### src/rtl/seq_pattern_detector.sv
// Serial 8-bit sliding-window pattern detector with keypad-programmed pattern.
// Define SEQ_DET_OVERLAP_EN to report overlapping occurrences.
module seq_pattern_detector #(
  parameter int BIT_PERIOD  = 100000000,
  parameter int BEEP_CYCLES = 50000000
) (
  input  logic       clk,
  input  logic       rst_n,
  input  logic [4:0] key_code,
  input  logic       key_stb,
  input  logic       din,
  output logic [7:0] pattern,
  output logic [7:0] led,
  output logic       match,
  output logic [3:0] hit_cnt,
  output logic       armed,
  output logic       buzzer
);

  typedef enum logic [1:0] {
    IDLE,
    ARMED,
    DETECT
  } state_t;

`ifdef SEQ_DET_OVERLAP_EN
  localparam bit OVERLAP = 1'b1;
`else
  localparam bit OVERLAP = 1'b0;
`endif

  localparam int TW = $clog2(BIT_PERIOD);
  localparam int BW = $clog2(BEEP_CYCLES + 1);
  localparam logic [TW-1:0] TICK_AT = TW'(BIT_PERIOD / 2 - 1);
  localparam logic [TW-1:0] T_LAST  = TW'(BIT_PERIOD - 1);
  localparam logic [BW-1:0] BEEP_LD = BW'(BEEP_CYCLES);

  localparam logic [4:0] K_MUTE = 5'd13;
  localparam logic [4:0] K_ARM  = 5'd14;
  localparam logic [4:0] K_CLR  = 5'd15;

  state_t state_q;
  state_t state_d;

  logic          din_m;
  logic          din_s;
  logic [TW-1:0] tcnt;
  logic [7:0]    pat_q;
  logic [7:0]    led_q;
  logic [3:0]    hit_q;
  logic [3:0]    bcnt_q;
  logic [BW-1:0] beep_q;
  logic          match_q;

  logic       tick;
  logic       key_set;
  logic       key_arm;
  logic       key_clr;
  logic       key_mute;
  logic       shift;
  logic       hit;
  logic [7:0] win_nxt;
  logic [7:0] set_mask;

  assign tick     = (tcnt == TICK_AT);
  assign key_arm  = key_stb && (key_code == K_ARM);
  assign key_clr  = key_stb && (key_code == K_CLR);
  assign key_mute = key_stb && (key_code == K_MUTE);
  assign key_set  = key_stb && (state_q == IDLE) &&
                    (key_code >= 5'd1) && (key_code <= 5'd8);
  assign set_mask = 8'(1) << (key_code - 5'd1);
  assign win_nxt  = {led_q[6:0], din_s};

  always_ff @(posedge clk or negedge rst_n) begin
    if (!rst_n) begin
      din_m <= 1'b0;
      din_s <= 1'b0;
    end else begin
      din_m <= din;
      din_s <= din_m;
    end
  end

  always_ff @(posedge clk or negedge rst_n) begin
    if (!rst_n) begin
      tcnt <= '0;
    end else if (key_arm) begin
      tcnt <= '0;
    end else if (tcnt == T_LAST) begin
      tcnt <= '0;
    end else begin
      tcnt <= tcnt + 1'b1;
    end
  end

  always_ff @(posedge clk or negedge rst_n) begin
    if (!rst_n) begin
      state_q <= IDLE;
    end else begin
      state_q <= state_d;
    end
  end

  // Key actions win over a coincident tick.
  always_comb begin
    state_d = state_q;
    shift   = 1'b0;
    hit     = 1'b0;
    unique case (1'b1)
      key_clr: state_d = IDLE;
      key_arm: state_d = ARMED;
      default: begin
        if (tick) begin
          unique case (state_q)
            IDLE: ;
            ARMED: begin
              shift = 1'b1;
              if (bcnt_q == 4'd7) begin
                state_d = DETECT;
                hit     = (win_nxt == pat_q);
              end
            end
            DETECT: begin
              shift = 1'b1;
              hit   = (win_nxt == pat_q);
            end
            default: state_d = IDLE;
          endcase
          if (hit && !OVERLAP) begin
            state_d = ARMED;
          end
        end
      end
    endcase
  end

  always_ff @(posedge clk or negedge rst_n) begin
    if (!rst_n) begin
      pat_q <= '0;
    end else if (key_clr) begin
      pat_q <= '0;
    end else if (key_set) begin
      pat_q <= pat_q | set_mask;
    end
  end

  always_ff @(posedge clk or negedge rst_n) begin
    if (!rst_n) begin
      led_q  <= '0;
      bcnt_q <= '0;
    end else if (key_clr || key_arm) begin
      led_q  <= '0;
      bcnt_q <= '0;
    end else if (shift) begin
      led_q <= win_nxt;
      if (hit && !OVERLAP) begin
        bcnt_q <= '0;
      end else if (state_q == ARMED) begin
        bcnt_q <= bcnt_q + 1'b1;
      end
    end
  end

  always_ff @(posedge clk or negedge rst_n) begin
    if (!rst_n) begin
      hit_q   <= '0;
      match_q <= 1'b0;
    end else begin
      match_q <= hit;
      if (key_clr) begin
        hit_q <= '0;
      end else if (hit && (hit_q != 4'hf)) begin
        hit_q <= hit_q + 1'b1;
      end
    end
  end

  // A match in the same cycle as mute still restarts the beep.
  always_ff @(posedge clk or negedge rst_n) begin
    if (!rst_n) begin
      beep_q <= '0;
    end else if (hit) begin
      beep_q <= BEEP_LD;
    end else if (key_clr || key_mute) begin
      beep_q <= '0;
    end else if (beep_q != '0) begin
      beep_q <= beep_q - 1'b1;
    end
  end

  assign pattern = pat_q;
  assign led     = led_q;
  assign match   = match_q;
  assign hit_cnt = hit_q;
  assign armed   = (state_q != IDLE);
  assign buzzer  = (beep_q != '0);

endmodule

### config.mk
export PLATFORM = asap7
export DESIGN_NAME = seq_pattern_detector
export DESIGN_NICKNAME = d
export VERILOG_FILES = /design/src/rtl/seq_pattern_detector.sv
export SDC_FILE = /design/constraint.sdc
export NUM_CORES = 1
export LEC_CHECK = 0
export BUFFER_PORTS_ARGS = -buffer_cell BUFx4_ASAP7_75t_R
export CORE_UTILIZATION = 45
export CORNER = TC
export CTS_CLUSTER_SIZE = 24
export DETAILED_ROUTE_END_ITERATION = 10
export PLACE_DENSITY = 0.64
export SLEW_MARGIN = 20
export SYNTH_ARGS = -nofsm -noshare
export SYNTH_HDL_FRONTEND = slang
export SYNTH_SLANG_ARGS = --single-unit
### constraint.sdc
# times in ps, capacitances in fF
create_clock -name clk -period 815 [get_ports clk]
set_clock_uncertainty 20 [all_clocks]
set_input_delay 122.25 -clock clk [delete_from_list [all_inputs] [get_ports clk]]
set_output_delay 122.25 -clock clk [all_outputs]
set_load 1 [all_outputs]
==> impl_metrics.yaml, run 1 <==
route:
  dr.pass1.iters: 3
  vias_per_cell: 6.84
  drcViolationCount: 0
  postRouteAntennaNets: 0
  routedWlPerCell_um: 1.73
  routed_wl_um: 1090
  vias: 4302
  drt_iter0_drc: 154
job:
  maxCapViolCount: 0
clocking:
  cts_buffers: 9
  cts_tree: "built"
  root_buffer: "BUFx4"
  clk_path_buf_depth: 2
  post_cts_resize_count: 0
  clock_latency_ps: 65
  path_clk_slew_ps: 27
  cts.sinks: 82
  cts_setup_buffers: 0
  cts_hold_buffers: 0
  h-tree-depth: 3
global_routing:
  grt_pass1_vias: 3927
  track_usage_pct: 7.16
  overflow: 0
  grt_pass1_wl_um: 1820
  grt_max_degree: 83
worst_setup_path:
  cp-start-kind: "register"
  cp_slowest_cell: "DFFASRHQNx1"
  end_kind: "output pin"
  path_cells: "AND4x1 -> AND4x1 -> AND5x1 -> NAND2x1 -> BUFx4"
  crit_fanout: 5
  critical_path_class: "reg -> out"
  crit_top_cell: "AND4x1"
  crit_arrival_ps: 324
  cp.required_ps: 673
  cpPeakStageDelay_ps: 76
placement:
  hpwl_um: 769
  place_congestion: 0.523
  portBuffers: 31
  place_inst: 613
sta:
  fin_crit_sh_pct: 57.2
  setup_tns_ps: 0
  slew_violations: 0
  setup_viol: 0
  min_period_ps: 467
  fmax_ghz: 2.14
  timing.final.hold_violations: 0
  tightest_slew_ps: 196
  rsz0062_at_grt: "false"
  max_slew_margin_pct: 38.9
logic_synthesis:
  yosysTopAreaCell: "DFFASRHQNx1"
  synth_warnings: 1
  postSynthCellCount: 430
  synth_area_per_cell_um2: 0.151
  ys_top_cells_by_count: "DFFASRHQNx1 (82), AND3x1 (46), INVx1 (44)"
  synth_most_common_cell: "DFFASRHQNx1"
  ys_types: 34
  synthArstFlopShare_pct: 100
  synthFlopType: "DFFASRHQNx1"
  seq_area_frac_synth_pct: 48.0
  synth.cell_area_um2: 64.8
  synth.area.top_cells: "DFFASRHQNx1 (48%), XNOR2x2 (6.9%), AND3x1 (6.2%), NAND2x1 (3.4%), OR3x1 (3.2%)"
  synth_top_area_share_pct: 48.0
  synth-seq-cells: 82
pwr:
  power_switching_share_pct: 33.6
  pwr-share-clk_pct: 22.5
  power_frac_seq_pct: 47.4
  power_w: 0.000331
  combPwrFrac_pct: 30.1
  ir_worst_vdd_uv: 1090
  internal-power_w: 0.000220
  p_per_area_nw_per_um2: 4460
  cellLeakagePower_nw: 49.7
  p_sw_w: 0.000112
die:
  die_width_um: 14.0
  num_io_pins: 32
  core-area_um2: 142
  die_area_um2: 196
  start_util_pct: 45.7
  die-height_um: 14.0
  row_count: 44
layout:
  fillers: 772
  area_growth_pct: 14.8
  diodes: 0
  fin_cells: 629
  finalNetCount: 545
  drive_above_1_share_pct: 23.7
min_path:
  min-delay-path-class: "reg -> reg"
status:
  status: "completed"
-- power groups by stage --
stage	sequential (W)	combinational [W]	clock, W
2_1_floorplan	0.000154	0.0000841	0
3_3_place_gp	0.000159	0.0000986	0
3_5_place_dp	0.000160	0.0000997	0
4_1_cts	0.000157	0.000100	0.0000763
5_1_grt	0.000159	0.000105	0.0000804
6_report	0.000157	0.0000997	0.0000747
-- cells by family after synthesis --
| logic type | share of synthesized area (%) |
|---|---|
| xor gates and xnor gates | 7.69 |
| other | 0.0675 |
| AOI/OAI and AO/OA | 11.1 |
| buffers and inverters | 5.17 |
| and+or+nand+nor | 28.0 |
| DFF | 48.0 |
-- worst max-delay path: cells and delay by family (launching register included) --
kind          cells  cell delay [ps]
simple gates      4              153
flops             1               76
buf+inv           1               31
-- routing by layer --
| metal | routed length [um] | global-route usage, % |
|---|---|---|
| M2 | 451 | 17.1 |
| M3 | 530 | 13.8 |
| M4 | 77 | 1.75 |
| M5 | 30 | 2.46 |
| M6 | 0 | 0 |
| M7 | 0 | 0 |
-- layout make-up --
class | count | area, um^2 | share of cell area [%]
Sequential cell | 82 | 31.1 | 41.8
Clock buffer | 11 | 1.30 | 1.74
Timing Repair Buffer | 31 | 3.16 | 4.25
Clock inverter | 5 | 0.437 | 0.588
Tap cell | 88 | 2.57 | 3.45
Tie cell | 82 | 3.59 | 4.82
Inverter | 44 | 1.92 | 2.59
Multi-Input combinational cell | 286 | 30.3 | 40.8
-- final timing paths --
check / startpoint / end / slack, ps / cells after the start
max: beep_q[5]$_DFFE_PN0P_ / buzzer / 348 / 5
min: din_m$_DFF_PN0_ / din_s$_DFF_PN0_ / 26 / 1
max reg2reg: tcnt[0]$_DFF_PN0_ / tcnt[26]$_DFF_PN0_ / 404 / 6
min reg2reg: din_m$_DFF_PN0_ / din_s$_DFF_PN0_ / 26 / 1
max in group asynchronous: rst_n / tcnt[24]$_DFF_PN0_ / 655 / 1
min in group asynchronous: rst_n / beep_q[13]$_DFFE_PN0P_ / 71 / 1
-- stage by stage --
step           setup slack (ps)  hold slack, ps  util, %  cell area (um^2)
2_1_floorplan               438            26.6        -              68.4
3_3_place_gp                416            26.7     51.3              72.7
3_5_place_dp                410            27.4     51.3              72.7
4_1_cts                     346            26.3     52.5              74.4
5_1_grt                     334            27.1     52.5              74.4
6_report                    348            26.2     52.5              74.4
-- placed cells by master (no fill, tap or decap), drive strengths merged --
cell type | Yosys | routed
DFFASRHQN | 82 | 82
AO22 | 1 | 1
AO21 | 17 | 17
OA211 | 3 | 3
AND5 | 11 | 11
BUF | 17 | 42
NAND3 | 2 | 2
TIEHI | 1 | 82
AND4 | 16 | 16
OR4 | 10 | 10
AOI21 | 8 | 8
OR3 | 24 | 24
NAND2 | 25 | 25
INV | 44 | 49
NOR3 | 2 | 2
XNOR2 | 29 | 29
OAI21 | 7 | 7
NOR2 | 17 | 17
AND2 | 20 | 20
AO32 | 2 | 2
AND3 | 47 | 47
OAI22 | 12 | 12
OR2 | 13 | 13
AOI22 | 1 | 1
XOR2 | 2 | 2
OR5 | 4 | 4
AO221 | 1 | 1
OA21 | 12 | 12
-- sequential cells by signal (all words and copies together) (netlist names) --
signal	flops
tcnt	27
beep_q	26
led	8
pattern	8
bcnt_q	4
hit_cnt	4
state_q	2
din_m	1
din_s	1
match	1
Note: power is estimated with default switching activity, not from simulation.
==> inputs of run 2 (changes only) <==
==> constraint.sdc (replaced) <==
# times in ps, capacitances in fF
create_clock -name clk -period 470 [get_ports clk]
set_clock_uncertainty 20 [all_clocks]
set_input_delay 70.5 -clock clk [delete_from_list [all_inputs] [get_ports clk]]
set_output_delay 70.5 -clock clk [all_outputs]
set_load 1 [all_outputs]
==> impl_metrics.yaml, run 2 (same netlist as run 1, synthesis figures left out) <==
status:
  status: "completed"
route:
  m2_length_um: 468
  routed_wl_um: 1100
  wl_m3_um: 537
  routedWlPerCell_um: 1.74
  postRouteAntennaNets: 0
  drcViolationCount: 0
  drt_iter0_drc: 73
  dr.pass1.iters: 4
  dr_wl_m4_um: 58
  vias: 4290
  vias_per_cell: 6.80
pwr:
  cellLeakagePower_nw: 49.9
  combPwrFrac_pct: 30.0
  internal-power_w: 0.000384
  power_switching_share_pct: 33.2
  ir_worst_vdd_uv: 2160
  power_frac_seq_pct: 47.4
  p_sw_w: 0.000191
  power_w: 0.000574
  p_per_area_nw_per_um2: 7710
  pwr-share-clk_pct: 22.6
placement:
  portBuffers: 31
  place_congestion: 0.527
  hpwl_um: 768
  placed_area_um2: 72.8
  place_inst: 614
layout:
  finalNetCount: 547
  final_cell_mix: "DFFASRHQNx1 (82), TIEHIx1 (82), AND3x1 (46)"
  fin_cells: 631
  drive_above_1_share_pct: 23.9
  final_cell_area_um2: 74.5
  area_growth_pct: 15.0
  diodes: 0
  largest_reg_flops: 27
  regMostFlops: "tcnt"
  largest_registers: "tcnt x27, beep_q x26"
sta:
  tightest_slew_ps: 205
  setup_tns_ps: 0
  slew_violations: 0
  max_slew_margin_pct: 35.9
  fin_crit_sh_pct: 90.0
  setup_viol: 0
  timing.final.hold_violations: 0
  rsz0062_at_grt: "false"
  min_period_ps: 423
  fmax_ghz: 2.36
global_routing:
  grt_max_degree: 83
  use_m4_pct: 1.61
  grt_pass1_vias: 3931
  grt_pass1_wl_um: 1810
  grt_use_m2_pct: 16.8
  overflow: 0
  grt-busiest-layer: "M2"
  gr-usage-m3_pct: 13.7
  track_usage_pct: 7.08
die:
  die_area_um2: 196
  start_util_pct: 45.7
  num_io_pins: 32
  row_count: 44
  die-height_um: 14.0
  core-area_um2: 142
  die_width_um: 14.0
worst_setup_path:
  crit_fanout: 5
  r2r-start: "tcnt[0]$_DFF_PN0_"
  reg2reg_slack_ps: 59
  critical_path_class: "reg -> out"
  crit-reg2reg-capture: "tcnt[26]$_DFF_PN0_"
  worst_r2r_path_depth: 6
  end_kind: "output pin"
  crit_arrival_ps: 333
  cp-start-kind: "register"
  cp.required_ps: 380
clocking:
  cts_setup_buffers: 0
  post_cts_resize_count: 0
  cts_buffers: 9
  cts_tree: "built"
  h-tree-depth: 3
  clock_latency_ps: 67
  root_buffer: "BUFx4"
  cts.sinks: 82
  clk_path_buf_depth: 2
  path_clk_slew_ps: 26
min_path:
  hp-start: "din"
  min-delay-path-class: "in -> reg"
  min_to: "din_m$_DFF_PN0_"
  whs_path_depth: 2
job:
  maxCapViolCount: 0
## run 2: cell types whose count changed in the layout (fill, tap and decap cells not counted)
cell   previous run  this run
BUFx3             0         1
INVx4             3         1
BUFx2             0         3
## run 2: cell type report
cell class / instances / area (um^2)
clock buffer: 13 / 1.44
clock inverter: 3 / 0.262
fill: 755 / 67.2
inverter: 44 / 1.92
multi-input combinational: 286 / 30.3
sequential: 82 / 31.1
tap: 88 / 2.57
tie: 82 / 3.59
timing repair buffer: 33 / 3.32
## run 2: per-stage QoR
step / hold slack [ps] / utilization, % / setup slack, ps
finish: 7.11 / 52.6 / 46.8
global route: 2.49 / 52.6 / 33.2
CTS: 4.51 / 52.6 / 46.4
detailed placement: 27.2 / 51.3 / 63.6
global placement: 26.7 / 51.3 / 69.8
floorplan: 26.6 / - / 104
## run 2: worst max path at each step
stage	start	end	slack [ps]
floorplan	tcnt[0]$_DFF_PN0_	tcnt[19]$_DFF_PN0_	104
global placement	tcnt[0]$_DFF_PN0_	tcnt[26]$_DFF_PN0_	70
detailed placement	tcnt[0]$_DFF_PN0_	tcnt[26]$_DFF_PN0_	64
CTS	beep_q[5]$_DFFE_PN0P_	buzzer	46
global route	beep_q[5]$_DFFE_PN0P_	buzzer	33
finish	beep_q[5]$_DFFE_PN0P_	buzzer	47
## run 2: power groups by stage
stage | Clock (W) | Sequential [W] | Combinational, W
2_1_floorplan | 0 | 0.000267 | 0.000146
3_3_place_gp | 0 | 0.000276 | 0.000171
3_5_place_dp | 0 | 0.000277 | 0.000172
4_1_cts | 0.000133 | 0.000272 | 0.000173
5_1_grt | 0.000139 | 0.000277 | 0.000181
6_report | 0.000130 | 0.000272 | 0.000173
## run 2: timing repair
item | CTS | global route
hold endpoints to repair | 1 | 0
hold buffers | 1 | 0
endpoints found under the setup margin | 0 | 0
## run 2: per-layer routing
metal	share of wire (%)	vias up
M7	0	-
M6	0	0
M5	2.9	0
M4	5.3	31
M3	49	157
M2	43	2479
M1	-	1623
## run 2: worst max-delay path, cell delays in order, from the launching register on
cell and delay [ps]:
DFFASRHQNx1 77, AND4x1 52, AND4x1 40, AND5x1 48, NAND2x1 19, BUFx4 31
==> inputs of run 3 (changes only) <==
--- a/config.mk
+++ b/config.mk
@@ -6,6 +6,7 @@
 export NUM_CORES = 1
 export LEC_CHECK = 0
 export BUFFER_PORTS_ARGS = -buffer_cell BUFx4_ASAP7_75t_R
+export CORE_MARGIN = 1.2
 export CORE_UTILIZATION = 45
 export CORNER = TC
 export CTS_CLUSTER_SIZE = 24
==> impl_metrics.yaml, run 3 (same netlist as run 1, synthesis figures left out) <==
worst_setup_path:
  crit_fanout: 5
  worstSetupEndpoint: "buzzer"
  end_kind: "output pin"
  reg2reg_slack_ps: 62
  cp-start-kind: "register"
  critical_path_class: "reg -> out"
  crit_start: "beep_q[5]$_DFFE_PN0P_"
  crit-reg2reg-capture: "tcnt[26]$_DFF_PN0_"
  r2r-start: "tcnt[0]$_DFF_PN0_"
  worst_r2r_path_depth: 6
  cp.required_ps: 380
  crit_arrival_ps: 329
die:
  row_count: 43
  core-area_um2: 139
  die-height_um: 14.4
  start_util_pct: 46.8
  die_width_um: 14.4
  num_io_pins: 32
  die_area_um2: 207
route:
  dr.pass1.iters: 3
  drt_iter0_drc: 127
  drcViolationCount: 0
  vias: 4274
  routedWlPerCell_um: 1.75
  vias_per_cell: 6.78
  m2_length_um: 462
  routed_wl_um: 1100
  postRouteAntennaNets: 0
  dr_wl_m4_um: 70
  wl_m3_um: 539
layout:
  final_cell_mix: "DFFASRHQNx1 (82), TIEHIx1 (82), AND3x1 (46)"
  largest_reg_flops: 27
  largest_registers: "tcnt x27, beep_q x26"
  finalNetCount: 548
  final_core_util_pct: 53.9
  diodes: 0
  regMostFlops: "tcnt"
  drive_above_1_share_pct: 24.1
  area_growth_pct: 15.2
placement:
  place_ws_ps: 65.4
  hpwl_um: 784
  portBuffers: 31
  place_congestion: 0.515
clocking:
  root_buffer: "BUFx4"
  post_cts_resize_count: 0
  cts_buffers: 9
  cts_tree: "built"
  clk_path_buf_depth: 2
  cts.sinks: 82
  path_clk_slew_ps: 28
  clock_latency_ps: 66
  h-tree-depth: 3
sta:
  max_slew_margin_pct: 61.1
  fmax_ghz: 2.38
  tightest_slew_ps: 124
  setup_slack_ps: 50.0
  slew_violations: 0
  timing.final.hold_violations: 0
  min_period_ps: 420
  setup_tns_ps: 0
  setup_viol: 0
  fin_crit_sh_pct: 89.4
  rsz0062_at_grt: "false"
global_routing:
  grt_max_degree: 83
  overflow: 0
  track_usage_pct: 6.59
  grt_pass1_wl_um: 1800
  grt_pass1_vias: 3729
status:
  status: "completed"
pwr:
  ir_worst_vdd_uv: 3430
  cellLeakagePower_nw: 50.2
  p_per_area_nw_per_um2: 7580
job:
  maxCapViolCount: 0
min_path:
  min-delay-path-class: "in -> reg"
## run 3: worst min path at each step
stage | cells after the start | from | slack, ps | endpoint
after floorplan | 1 | din_m$_DFF_PN0_ | 27 | din_s$_DFF_PN0_
after global placement | 1 | din_m$_DFF_PN0_ | 27 | din_s$_DFF_PN0_
after detailed placement | 1 | din_m$_DFF_PN0_ | 28 | din_s$_DFF_PN0_
after CTS | 2 | din | 3 | din_m$_DFF_PN0_
after global routing | 2 | din | 0.1 | din_m$_DFF_PN0_
final | 2 | din | 5 | din_m$_DFF_PN0_
## run 3: layout make-up
cell class	instances	area (um^2)
Tie cell	82	3.59
Inverter	44	1.92
Tap cell	86	2.51
Clock buffer	10	0.991
Sequential cell	82	31.1
Timing Repair Buffer	34	3.75
Multi-Input combinational cell	286	30.3
Clock inverter	6	0.510
Fill cell	755	63.9
## run 3: through the flow
step	hold slack, ps	total power, W	instances	instance area (um^2)
floorplan	26.6	0.000413	511	68.4
finish	5.37	0.000566	630	74.7
global route	0.132	0.000589	630	74.7
CTS	3.30	0.000568	628	74.2
detailed placement	27.7	0.000451	611	72.6
global placement	26.8	0.000448	611	72.6
## run 3: repair_timing
action	4_1_cts	5_1_grt
hold buffers	1	1
setup buffers	0	0
hold endpoints to repair	1	16
## run 3: layer usage
layer	global-route usage (%)	vias to the layer above	share of wire [%]
M7	0	-	0
M6	0	0	0
M5	2.50	0	2.9
M4	1.60	27	6.3
M3	12.4	177	49
M2	15.9	2447	42
M1	-	1623	-
## run 3: worst max-delay path, cell delays in order (launching register included)
cell,delay (ps)
DFFASRHQNx1,76
AND4x1,51
AND4x1,39
AND5x1,48
NAND2x1,19
BUFx4,32
## run 3: power by group
group          switching [W]  leakage (nW)  internal (W)
logic              0.0000657          35.2      0.000109
clock network      0.0000766          1.73     0.0000427
registers          0.0000544          13.2      0.000218
